## src/rtl/fifo_stream_reader.sv

```systemverilog
// Two-entry skid buffer that pops words from a FIFO read port and presents
// them as a valid/ready stream. m_data is always a registered value, and
// fifo_rd_en never depends on m_ready, so neither side has a combinational
// path through this block.
module fifo_stream_reader #(
  parameter int unsigned WIDTH = 8,
  parameter int unsigned CNT_W = 16
) (
  input  logic             clk,
  input  logic             rstn,
  input  logic             fifo_empty,
  input  logic [WIDTH-1:0] fifo_rd_data,
  output logic             fifo_rd_en,
  output logic             m_valid,
  input  logic             m_ready,
  output logic [WIDTH-1:0] m_data,
  input  logic             flush,
  output logic [CNT_W-1:0] xfer_count
);

  typedef enum logic [1:0] {
    StEmpty = 2'd0,
    StOne   = 2'd1,
    StTwo   = 2'd2
  } state_e;

  state_e           state_q, state_d;
  logic [WIDTH-1:0] head_q, head_d;
  logic [WIDTH-1:0] tail_q, tail_d;
  logic [CNT_W-1:0] cnt_q, cnt_d;

  logic pop;
  logic out;

  // Pop only when there is room; rstn gating keeps the FIFO untouched during reset.
  assign pop        = rstn && !fifo_empty && (state_q != StTwo) && !flush;
  assign out        = m_valid && m_ready;
  assign fifo_rd_en = pop;
  assign m_valid    = (state_q != StEmpty);
  assign m_data     = head_q;
  assign xfer_count = cnt_q;

  // Occupancy FSM and buffer next-state; flush overrides to empty.
  always_comb begin
    state_d = state_q;
    head_d  = head_q;
    tail_d  = tail_q;
    if (flush) begin
      state_d = StEmpty;
    end else begin
      case (state_q)
        StEmpty: begin
          if (pop) begin
            head_d  = fifo_rd_data;
            state_d = StOne;
          end
        end
        StOne: begin
          if (pop && out) begin
            head_d = fifo_rd_data;
          end else if (pop) begin
            tail_d  = fifo_rd_data;
            state_d = StTwo;
          end else if (out) begin
            state_d = StEmpty;
          end
        end
        StTwo: begin
          if (out) begin
            head_d  = tail_q;
            state_d = StOne;
          end
        end
        default: state_d = StEmpty;
      endcase
    end
  end

  // Transfer counter; a transfer in a flush cycle still counts, wraps naturally.
  always_comb begin
    cnt_d = cnt_q;
    if (out) begin
      cnt_d = cnt_q + CNT_W'(1);
    end
  end

  // State registers with asynchronous active-low reset.
  always_ff @(posedge clk or negedge rstn) begin
    if (!rstn) begin
      state_q <= StEmpty;
      head_q  <= '0;
      tail_q  <= '0;
      cnt_q   <= '0;
    end else begin
      state_q <= state_d;
      head_q  <= head_d;
      tail_q  <= tail_d;
      cnt_q   <= cnt_d;
    end
  end

endmodule

```

## config.mk

```make
export PLATFORM = asap7
export DESIGN_NAME = fifo_stream_reader
export DESIGN_NICKNAME = d
export VERILOG_FILES = /design/src/rtl/fifo_stream_reader.sv
export SDC_FILE = /design/constraint.sdc
export NUM_CORES = 1
export LEC_CHECK = 0
export BUFFER_PORTS_ARGS = -buffer_cell BUFx4_ASAP7_75t_R
export CAP_MARGIN = 20
export CORE_MARGIN = 0.75
export CORE_UTILIZATION = 45
export CORNER = BC
export DETAILED_ROUTE_END_ITERATION = 8
export PLACE_DENSITY = 0.68
export REMOVE_ABC_BUFFERS = 1
export SYNTH_ARGS = -nofsm -noshare
export SYNTH_HDL_FRONTEND = slang
export SYNTH_SLANG_ARGS = --single-unit
```

## constraint.sdc

```tcl
# times in ps, capacitances in fF
create_clock -name clk -period 220 [get_ports clk]
set_input_delay 11 -clock clk [delete_from_list [all_inputs] [get_ports clk]]
set_output_delay 11 -clock clk [all_outputs]
set_load 5 [all_outputs]
```

==> flow_summary.yaml, run 1 <==
status:
  outcome: "completed"
setup_path:
  critPathCaptureType: "register"
  cp.depth: 4
  critPathKind: "register to register"
  max_stage_delay_ps: 59
  path_buf_inv: 0
  crit_family: "simple AND/OR/NAND/NOR gates"
  start_kind: "register"
  critPathSlowestCell: "DFFASRHQNx1"
  cp_data_arrival_time_ps: 234
  r2r_cells: 4
  critPathMostFrequentCell: "OR4x1"
  crit_fanout: 11
  cp_data_required_time_ps: 246
  cp_cell_sequence: "AND2x2 -> OR4x1 -> OR4x1 -> XNOR2x2"
min_path:
  whs_path_depth: 3
  hp-class: "input port to register"
layout:
  num_antenna_cells: 0
  area_growth_pct: 34.3
  drive_gt1_frac: 0.414
  nFillCells: 318
  nets: 273
  final_cell_area_um2: 34.6
timing:
  period_share: 0.942
  skew_ps: 2.95
  worst_pin_slew_ps: 71.9
  fin_tns_setup_ps: 0
  grt_setup_unrepaired: "false"
  relSlewSlack: 0.775
  maxSlewViolCount: 0
  setup_viol: 0
  period_needed_ps: 207
  max_freq_mhz: 4830
  timing_hold_violations_final: 0
global_routing:
  grt_pass1_wl_um: 789
  grtUsagem4: 0.0316
  grt_max_degree: 33
  grtUsageTotal: 0.0780
  grt.overflow.total: 0
  grt_use_m3: 0.152
  grt_use_m2: 0.176
  busiest_layer: "M2"
  grt_pass1_vias: 1771
yosys:
  synthArstFlopShare: 1.00
  yosys_warnings: 1
  synth_top_area_frac: 0.500
  synth_area_leaders: "DFFASRHQNx1 50%, OA21x2 5.5%, INVx1 5.3%"
  synth.largest_area_cell: "DFFASRHQNx1"
  syn_area_um2: 25.8
  post_synth.cell_area_avg_um2: 0.155
  ys_seq_area_frac: 0.500
  synth_seq_cells: 34
  synth.distinct_cells: 26
  syn_inst: 166
  ys.flop_type: "DFFASRHQNx1"
clock_network:
  cts-root-buf: "BUFx2"
  clockBufferDepth: 2
  htree_levels: 2
  cts_inserted_buffers: 5
  clock_sinks: 34
  cts_tree: "built"
  path_clk_slew_ps: 26
  clk_latency_ps: 38
placed_design:
  gp_congestion: 0.551
  dp_hpwl_um: 352
  io_buffers: 38
  dpl-instance-area_um2: 32.7
route:
  drc_errors: 0
  detail-route-antenna-nets: 0
  vias: 1862
  wl_m2_um: 183
  wl_per_cell_um: 1.51
  m4_length_um: 46
  dr.pass1.iters: 3
  drt_iter0_drc: 9
  via_per_inst: 5.91
  wirelength_um: 475
  route.m3.wl_um: 228
die:
  die_height_um: 9.07
  rows: 27
  ios: 39
  initial_core_util: 0.467
  fp.dieArea_um2: 82.2
  die_w_um: 9.07
  core_area_um2: 55.1
power:
  pwr_density_cell_nw_per_um2: 21800
  ir_drop_uv: 4880
  p_leak_nw: 17.3
job:
  drv_cap: 0
[tightest hold or removal path, delay by kind of cell]
| kind | cells | cell delay (ps) |
|---|---|---|
| compound gates | 1 | 16 |
| buf+inv | 2 | 28 |
[kinds of logic after synthesis]
kind of cell	after synthesis	synth area share
AND/OR/NAND/NOR	40	0.158
buffers and inverters	37	0.0730
AO/OA/AOI/OAI	44	0.204
flip-flops	34	0.500
XOR/XNOR	10	0.0634
other	1	0.00170
[power by group]
group | switching [mW] | internal (mW)
combinational | 0.150 | 0.147
clock | 0.0837 | 0.0560
sequential | 0.0441 | 0.272
[synthesized netlist by cell type, types with 2 or more instances]
master	instances
OA21x2	14
AND3x1	2
NOR2x1	2
OA211x2	9
XNOR2x1	2
OR3x1	5
NOR3x1	2
INVx1	31
XNOR2x2	8
OR4x1	8
DFFASRHQNx1	34
AOI22x1	8
BUFx2	4
NAND2x1	10
OR5x1	3
OAI21x1	10
AND2x2	5
[registers in the layout, indices dropped and copies added (netlist names)]
signal	flops
m_data	8
tail_q	8
state_q	2
xfer_count	16
[path summary, 6_finish.rpt]
check                                     start            end  slack (ps)
worst max-delay path                 state_q[0]  xfer_count[8]          13
worst min-delay path            fifo_rd_data[0]      tail_q[0]           2
worst max register to register       state_q[0]  xfer_count[8]          13
worst min register to register        m_data[2]      m_data[2]          38
max in group asynchronous                  rstn      m_data[5]         177
min in group asynchronous                  rstn     state_q[1]           7
[layout make-up]
cell class                 count  area (um^2)  area share
clock buffer                   6        0.539      0.0156
tap                           54         1.57      0.0455
inverter                      31         1.36      0.0392
clock inverter                 2        0.146     0.00421
timing repair buffer          60         5.60       0.162
multi-input combinational     94         11.0       0.318
sequential                    34         12.9       0.373
tie                           34         1.49      0.0430
[stage by stage]
stage	total power, mW	instances	util	hold slack, ps	setup slack, ps
detailed placement	0.614	291	0.593	15.5	18.8
floorplan	0.510	193	-	-5.90	1.17
global route	0.777	315	0.628	0.115	5.96
CTS	0.755	312	0.623	2.04	6.58
finish	0.753	315	0.628	2.41	12.8
global placement	0.613	291	0.593	15.8	20.3
[routing by layer]
layer	up-vias	part of all wire
M7	-	0
M6	0	0
M5	0	0.036
M4	26	0.097
M2	1016	0.39
M1	709	-
M3	111	0.48
[placed cells by master (no fill, tap or decap), drive strengths merged, types with 3 or more instances in the layout]
master and instances:
OR4 8, DFFASRHQN 34, OA211 9, OR5 3
INV 33, BUF 66, TIEHI 34, AOI22 8
OAI21 10, AND2 5, OR3 5, XNOR2 10
NAND2 10, OA21 14
[what timing repair did]
item	in CTS	in global routing
pin swaps	0	1
setup endpoints to repair	1	1
cloned	0	0
endpoints found under the hold margin	11	1
gates resized for setup	1	0
hold buffers	13	1
setup buffers	0	2
No activity file was read; power rests on OpenSTA's default activity.
==> run 2, diff against run 1 <==
--- a/config.mk
+++ b/config.mk
@@ -5,13 +5,16 @@
 export SDC_FILE = /design/constraint.sdc
 export NUM_CORES = 1
 export LEC_CHECK = 0
+export ABC_AREA = 1
 export BUFFER_PORTS_ARGS = -buffer_cell BUFx4_ASAP7_75t_R
 export CAP_MARGIN = 20
+export CORE_ASPECT_RATIO = 1.25
 export CORE_MARGIN = 0.75
 export CORE_UTILIZATION = 45
 export CORNER = BC
 export DETAILED_ROUTE_END_ITERATION = 8
-export PLACE_DENSITY = 0.68
+export MAX_ROUTING_LAYER = M5
+export PLACE_DENSITY = 0.67
 export REMOVE_ABC_BUFFERS = 1
 export SYNTH_ARGS = -nofsm -noshare
 export SYNTH_HDL_FRONTEND = slang
==> run 2 against run 1 <==
Hold slack worse by 0.55 ps. Count of clock-buffer cells in the layout is 1 higher. Design area is 10% higher. Flip-flop and latch count stayed put. Area after synthesis is 18% higher. Largest power group is now combinational logic. Highest routed layer unchanged.
==> flow_summary.yaml, run 2 <==
die:
  rows: 33
  core_area_um2: 65.0
  initial_core_util: 0.467
  ios: 39
  die_w_um: 8.84
  fp.dieArea_um2: 94.4
  die_height_um: 10.7
yosys:
  synth_top_area_frac: 0.425
  yosys_warnings: 1
  syn_area_um2: 30.3
  ys.flop_type: "DFFASRHQNx1"
  synthArstFlopShare: 1.00
  post_synth.cell_area_avg_um2: 0.137
  synth.distinct_cells: 24
  synth_seq_cells: 34
  synth_area_leaders: "DFFASRHQNx1 43%, NAND2x1 8.9%, NAND3x1 6.9%"
  synth_common_cells: "41 x INVx1, 34 x DFFASRHQNx1, 31 x NAND2x1"
  ys_seq_area_frac: 0.425
  syn_inst: 221
  synth.largest_area_cell: "DFFASRHQNx1"
  yosysMostFrequentCell: "INVx1"
layout:
  final_common_cell: "INVx1"
  seqCellArea_um2: 12.9
  num_antenna_cells: 0
  nFillCells: 385
  drive_gt1_frac: 0.256
  largest_reg_flops: 16
  multiInputGateArea_um2: 14.5
  nets: 313
  area_growth_pct: 25.9
  layout_common_cells: "41 x INVx1, 38 x BUFx4, 34 x DFFASRHQNx1, 34 x TIEHIx1, 31 x NAND2x1"
job:
  drv_cap: 0
route:
  via_per_inst: 5.35
  vias: 1964
  detail-route-antenna-nets: 0
  wl_per_cell_um: 1.32
  wirelength_um: 485
  drc_errors: 0
  drt_iter0_drc: 27
  dr.pass1.iters: 2
power:
  power_switching_uw: 389
  pwr_density_cell_nw_per_um2: 24700
  power_switching_share: 0.411
  power.share.clock: 0.130
  p_leak_nw: 20.9
  intPower_uw: 556
  sequentialPowerShare: 0.392
  power_uw: 944
  ir_drop_uv: 4440
  power.share.combinational: 0.478
placed_design:
  io_buffers: 38
  dp_hpwl_um: 376
  gp_congestion: 0.531
status:
  outcome: "completed"
clock_network:
  cts_resized: 0
  clock_sinks: 34
  cts-root-buf: "BUFx2"
  cts_tree: "built"
  path_clk_slew_ps: 22
  clockBufferDepth: 2
  clk_latency_ps: 38
  cts_inserted_buffers: 5
  htree_levels: 2
setup_path:
  critPathSlowestCell: "DFFASRHQNx1"
  cp_data_arrival_time_ps: 229
  critPathCaptureType: "register"
  critPathMostFrequentCell: "NAND2x1"
  crit_fanout: 5
  cp_data_required_time_ps: 245
  cp_cell_sequence: "BUFx6f -> NAND2x1 -> NAND2x2 -> INVx1 -> AND3x2 -> NAND2x1 -> XOR2x2"
  max_stage_delay_ps: 60
  start_kind: "register"
  critPathKind: "register to register"
timing:
  timing_hold_violations_final: 0
  period_share: 0.929
  relSlewSlack: 0.763
  fin_tns_setup_ps: 0
  skew_ps: 2.86
  max_freq_mhz: 4900
  hold_ws_ps: 1.86
  setup_viol: 0
  maxSlewViolCount: 0
  worst_pin_slew_ps: 75.8
  period_needed_ps: 204
  grt_setup_unrepaired: "false"
global_routing:
  grt_pass1_vias: 1902
  grt.overflow.total: 0
  grt_pass1_wl_um: 804
  grtUsageTotal: 0.0873
  grt_max_degree: 20
min_path:
  hp-class: "input port to register"
==> run 2: changes by cell type after synthesis, moves of 9 or more <==
cell | before | now
AO21x1 | 1 | 10
OA211x2 | 9 | 0
NAND3x1 | 0 | 13
AOI21x1 | 1 | 15
OA21x2 | 14 | 1
AND4x1 | 1 | 10
XOR2x2 | 0 | 10
INVx1 | 31 | 41
NOR2x1 | 2 | 20
NAND2x1 | 10 | 31
==> run 2: cells by family (layout without fill, tap and decap cells) <==
kind of cell              Yosys count  count (layout)  synth area share
xor gates and xnor gates           10              10            0.0529
DFF                                34              34             0.425
other                               1              34           0.00144
and+or+nand+nor                    92              92             0.315
AOI/OAI and AO/OA                  31              31             0.109
buffers and inverters              53             100            0.0962
==> run 2: power by group through the flow <==
stage	logic [mW]	registers, mW	clock network [mW]
CTS	0.448	0.372	0.126
finish	0.452	0.370	0.123
detailed placement	0.445	0.380	0
global route	0.471	0.374	0.133
floorplan	0.317	0.374	0
global placement	0.445	0.379	0
==> run 2: worst paths after layout <==
| kind | depth (start not counted) | endpoint | slack, ps | from |
|---|---|---|---|---|
| max | 7 | xfer_count[8] | 16 | state_q[0] |
| max reg2reg | 7 | xfer_count[8] | 16 | state_q[0] |
| min | 3 | state_q[1] | 2 | m_ready |
| min reg2reg | 1 | xfer_count[5] | 40 | xfer_count[5] |
| max in group asynchronous | 3 | tail_q[2] | 199 | rstn |
| min in group asynchronous | 3 | tail_q[6] | 4 | rstn |
==> run 2: critical path, delay by kind of cell, from the launching register on <==
kind                      cells  cell delay (ps)
buffers and inverters         2               34
and+or+nand+nor               4               73
xor gates and xnor gates      1               24
DFF                           1               59
==> run 2: area by class of cell <==
class	count	share of cell area
tap	66	0.0504
sequential	34	0.338
tie	34	0.0390
clock buffer	7	0.0134
multi-input combinational	133	0.379
clock inverter	1	0.00191
timing repair buffer	48	0.125
inverter	44	0.0535
==> run 2: metrics by stage <==
stage	area, um^2	util	setup WS, ps	cells
after floorplan	30.9	-	-3.46	245
after CTS	37.9	0.584	2.60	365
after global placement	37.1	0.572	17.1	354
after detailed placement	37.1	0.572	15.2	354
after global routing	38.2	0.588	8.75	367
final	38.2	0.588	15.7	367
==> run 2: routing by layer <==
| layer | part of all wire | routed length [um] | up-vias | global-route usage |
|---|---|---|---|---|
| M2 | 0.39 | 188 | 1061 | 0.132 |
| M3 | 0.52 | 250 | 67 | 0.143 |
| M5 | 0.041 | 20 | 0 | 0.0272 |
| M1 | - | - | 810 | - |
| M6 | 0 | 0 | 0 | - |
| M7 | 0 | 0 | - | - |
| M4 | 0.052 | 25 | 26 | 0.0238 |
==> run 2: what timing repair did <==
action	in CTS	in global routing
hold buffers	3	0
setup endpoints to repair	0	1
setup buffers	0	2
hold endpoints to repair	16	0
==> run 3, diff against run 2 <==
--- a/config.mk
+++ b/config.mk
@@ -14,7 +14,7 @@
 export CORNER = BC
 export DETAILED_ROUTE_END_ITERATION = 8
 export MAX_ROUTING_LAYER = M5
-export PLACE_DENSITY = 0.67
+export PLACE_DENSITY = 0.75
 export REMOVE_ABC_BUFFERS = 1
 export SYNTH_ARGS = -nofsm -noshare
 export SYNTH_HDL_FRONTEND = slang
==> run 3 against run 2 <==
Global-route usage up 0.16 points. Sequential share of layout area down 0.090 points. Critical path depth down 3. Final cell count down 0.54%. Combinational power about the same. Power up 4.5%. Via count up 0.46%. Register-to-register slack better by 7 ps. Largest power group unchanged.
==> flow_summary.yaml, run 3 (synthesized netlist as in run 2, its figures left out) <==
setup_path:
  path_buf_inv: 2
  critPathKind: "register to output pin"
  crit_family: "flip-flops"
  cp_cell_sequence: "INVx4 -> NOR2x2 -> NOR2x1 -> BUFx4"
  start_kind: "register"
  critPathCaptureType: "output pin"
  max_stage_delay_ps: 57
  cp_data_arrival_time_ps: 191
  r2r_slack_ps: 23
  crit_fanout: 10
  critPathSlowestCell: "DFFASRHQNx1"
  worst_r2r_startpoint: "state_q[1]"
  cp_data_required_time_ps: 209
  worstSetupStartpoint: "state_q[0]"
route:
  via_per_inst: 5.41
  drc_errors: 0
  wirelength_um: 472
  detail-route-antenna-nets: 0
  drt_iter0_drc: 51
  vias: 1973
  wl_per_cell_um: 1.29
  dr.pass1.iters: 3
timing:
  skew_ps: 3.89
  period_share: 0.917
  hold_ws_ps: 4.56
  worst_pin_slew_ps: 78.3
  max_freq_mhz: 4960
  setup_viol: 0
  maxSlewViolCount: 0
  grt_setup_unrepaired: "false"
  timing_hold_violations_final: 0
  period_needed_ps: 202
  relSlewSlack: 0.755
  fin_tns_setup_ps: 0
clock_network:
  cts_inserted_buffers: 5
  clock_sinks: 34
  cts-root-buf: "BUFx2"
  clockBufferDepth: 2
  clk_latency_ps: 38
  cts_tree: "built"
  cts_resized: 0
  path_clk_slew_ps: 23
  htree_levels: 2
  cts_setup_buffers: 0
  hold_buffers: 2
power:
  sequentialPowerShare: 0.374
  power_uw: 987
  power_switching_share: 0.392
  intPower_uw: 600
  power_switching_uw: 387
  ir_drop_uv: 5620
  pwr_density_cell_nw_per_um2: 25800
  power.share.clock: 0.171
  power.share.combinational: 0.455
  p_leak_nw: 21.1
layout:
  num_antenna_cells: 0
  fin_util: 0.589
  nFillCells: 371
  layout_common_cells: "41 x INVx1, 38 x BUFx4, 34 x DFFASRHQNx1, 34 x TIEHIx1, 31 x NAND2x1"
  area_growth_pct: 26.2
  drive_gt1_frac: 0.251
  largest_reg_flops: 16
  final_common_cell: "INVx1"
  nets: 312
global_routing:
  grtUsageTotal: 0.0889
  grt_pass1_vias: 1974
  grt_pass1_wl_um: 829
  grt_max_degree: 35
  grt.overflow.total: 0
die:
  ios: 39
  initial_core_util: 0.467
  die_w_um: 8.84
  rows: 33
  fp.dieArea_um2: 94.4
  core_area_um2: 65.0
  die_height_um: 10.7
min_path:
  hp-class: "input port to register"
  hold_start: "fifo_rd_data[6]"
status:
  outcome: "completed"
placed_design:
  gp_congestion: 0.523
  dp_hpwl_um: 373
  io_buffers: 38
job:
  drv_cap: 0
-- run 3: cell count changes in the layout (fill, tap and decap cells not counted) --
| cell | delta |
|---|---|
| BUFx12 | +2 |
| BUFx2 | -2 |
| BUFx6f | -1 |
| INVx3 | -1 |
-- run 3: power by group through the flow --
stage	Clock [mW]	Sequential, mW	Combinational [mW]
3_5_place_dp	0	0.377	0.450
4_1_cts	0.172	0.370	0.452
3_3_place_gp	0	0.376	0.448
6_report	0.169	0.369	0.449
5_1_grt	0.179	0.374	0.469
2_1_floorplan	0	0.374	0.317
-- run 3: layer usage --
layer	vias to the layer above	routed length, um	part of all wire	track usage
M1	807	-	-	-
M2	1070	175	0.37	0.139
M3	67	247	0.52	0.145
M4	29	26	0.055	0.0189
M5	0	22	0.047	0.0295
M6	0	0	0	-
M7	-	0	0	-
-- run 3: per-stage QoR --
step,area [um^2],setup slack [ps],std cells
5_1_grt,38.3,9.62,365
3_5_place_dp,37.2,26.5,355
4_1_cts,38.2,17.6,364
2_1_floorplan,30.9,-3.46,245
6_report,38.3,18.2,365
3_3_place_gp,37.2,31.0,355
-- run 3: worst paths after layout --
kind	end	cells past startpoint
min in group asynchronous	state_q[1]	3
min	m_data[6]	4
max reg2reg	xfer_count[8]	6
min reg2reg	xfer_count[5]	1
max	fifo_rd_en	4
max in group asynchronous	xfer_count[14]	3
-- run 3: worst min-delay path, stage by stage --
cell and delay (ps):
BUFx4 16, AO21x1 15, NAND3x1 8, NAND2x1 6
-- run 3: area by class of cell --
| cell class | instances | area [um^2] | area share |
|---|---|---|---|
| Clock buffer | 7 | 0.831 | 0.0217 |
| Inverter | 44 | 2.04 | 0.0533 |
| Multi-Input combinational cell | 133 | 14.5 | 0.378 |
| Sequential cell | 34 | 12.9 | 0.337 |
| Tap cell | 66 | 1.92 | 0.0503 |
| Tie cell | 34 | 1.49 | 0.0389 |
| Timing Repair Buffer | 47 | 4.62 | 0.121 |
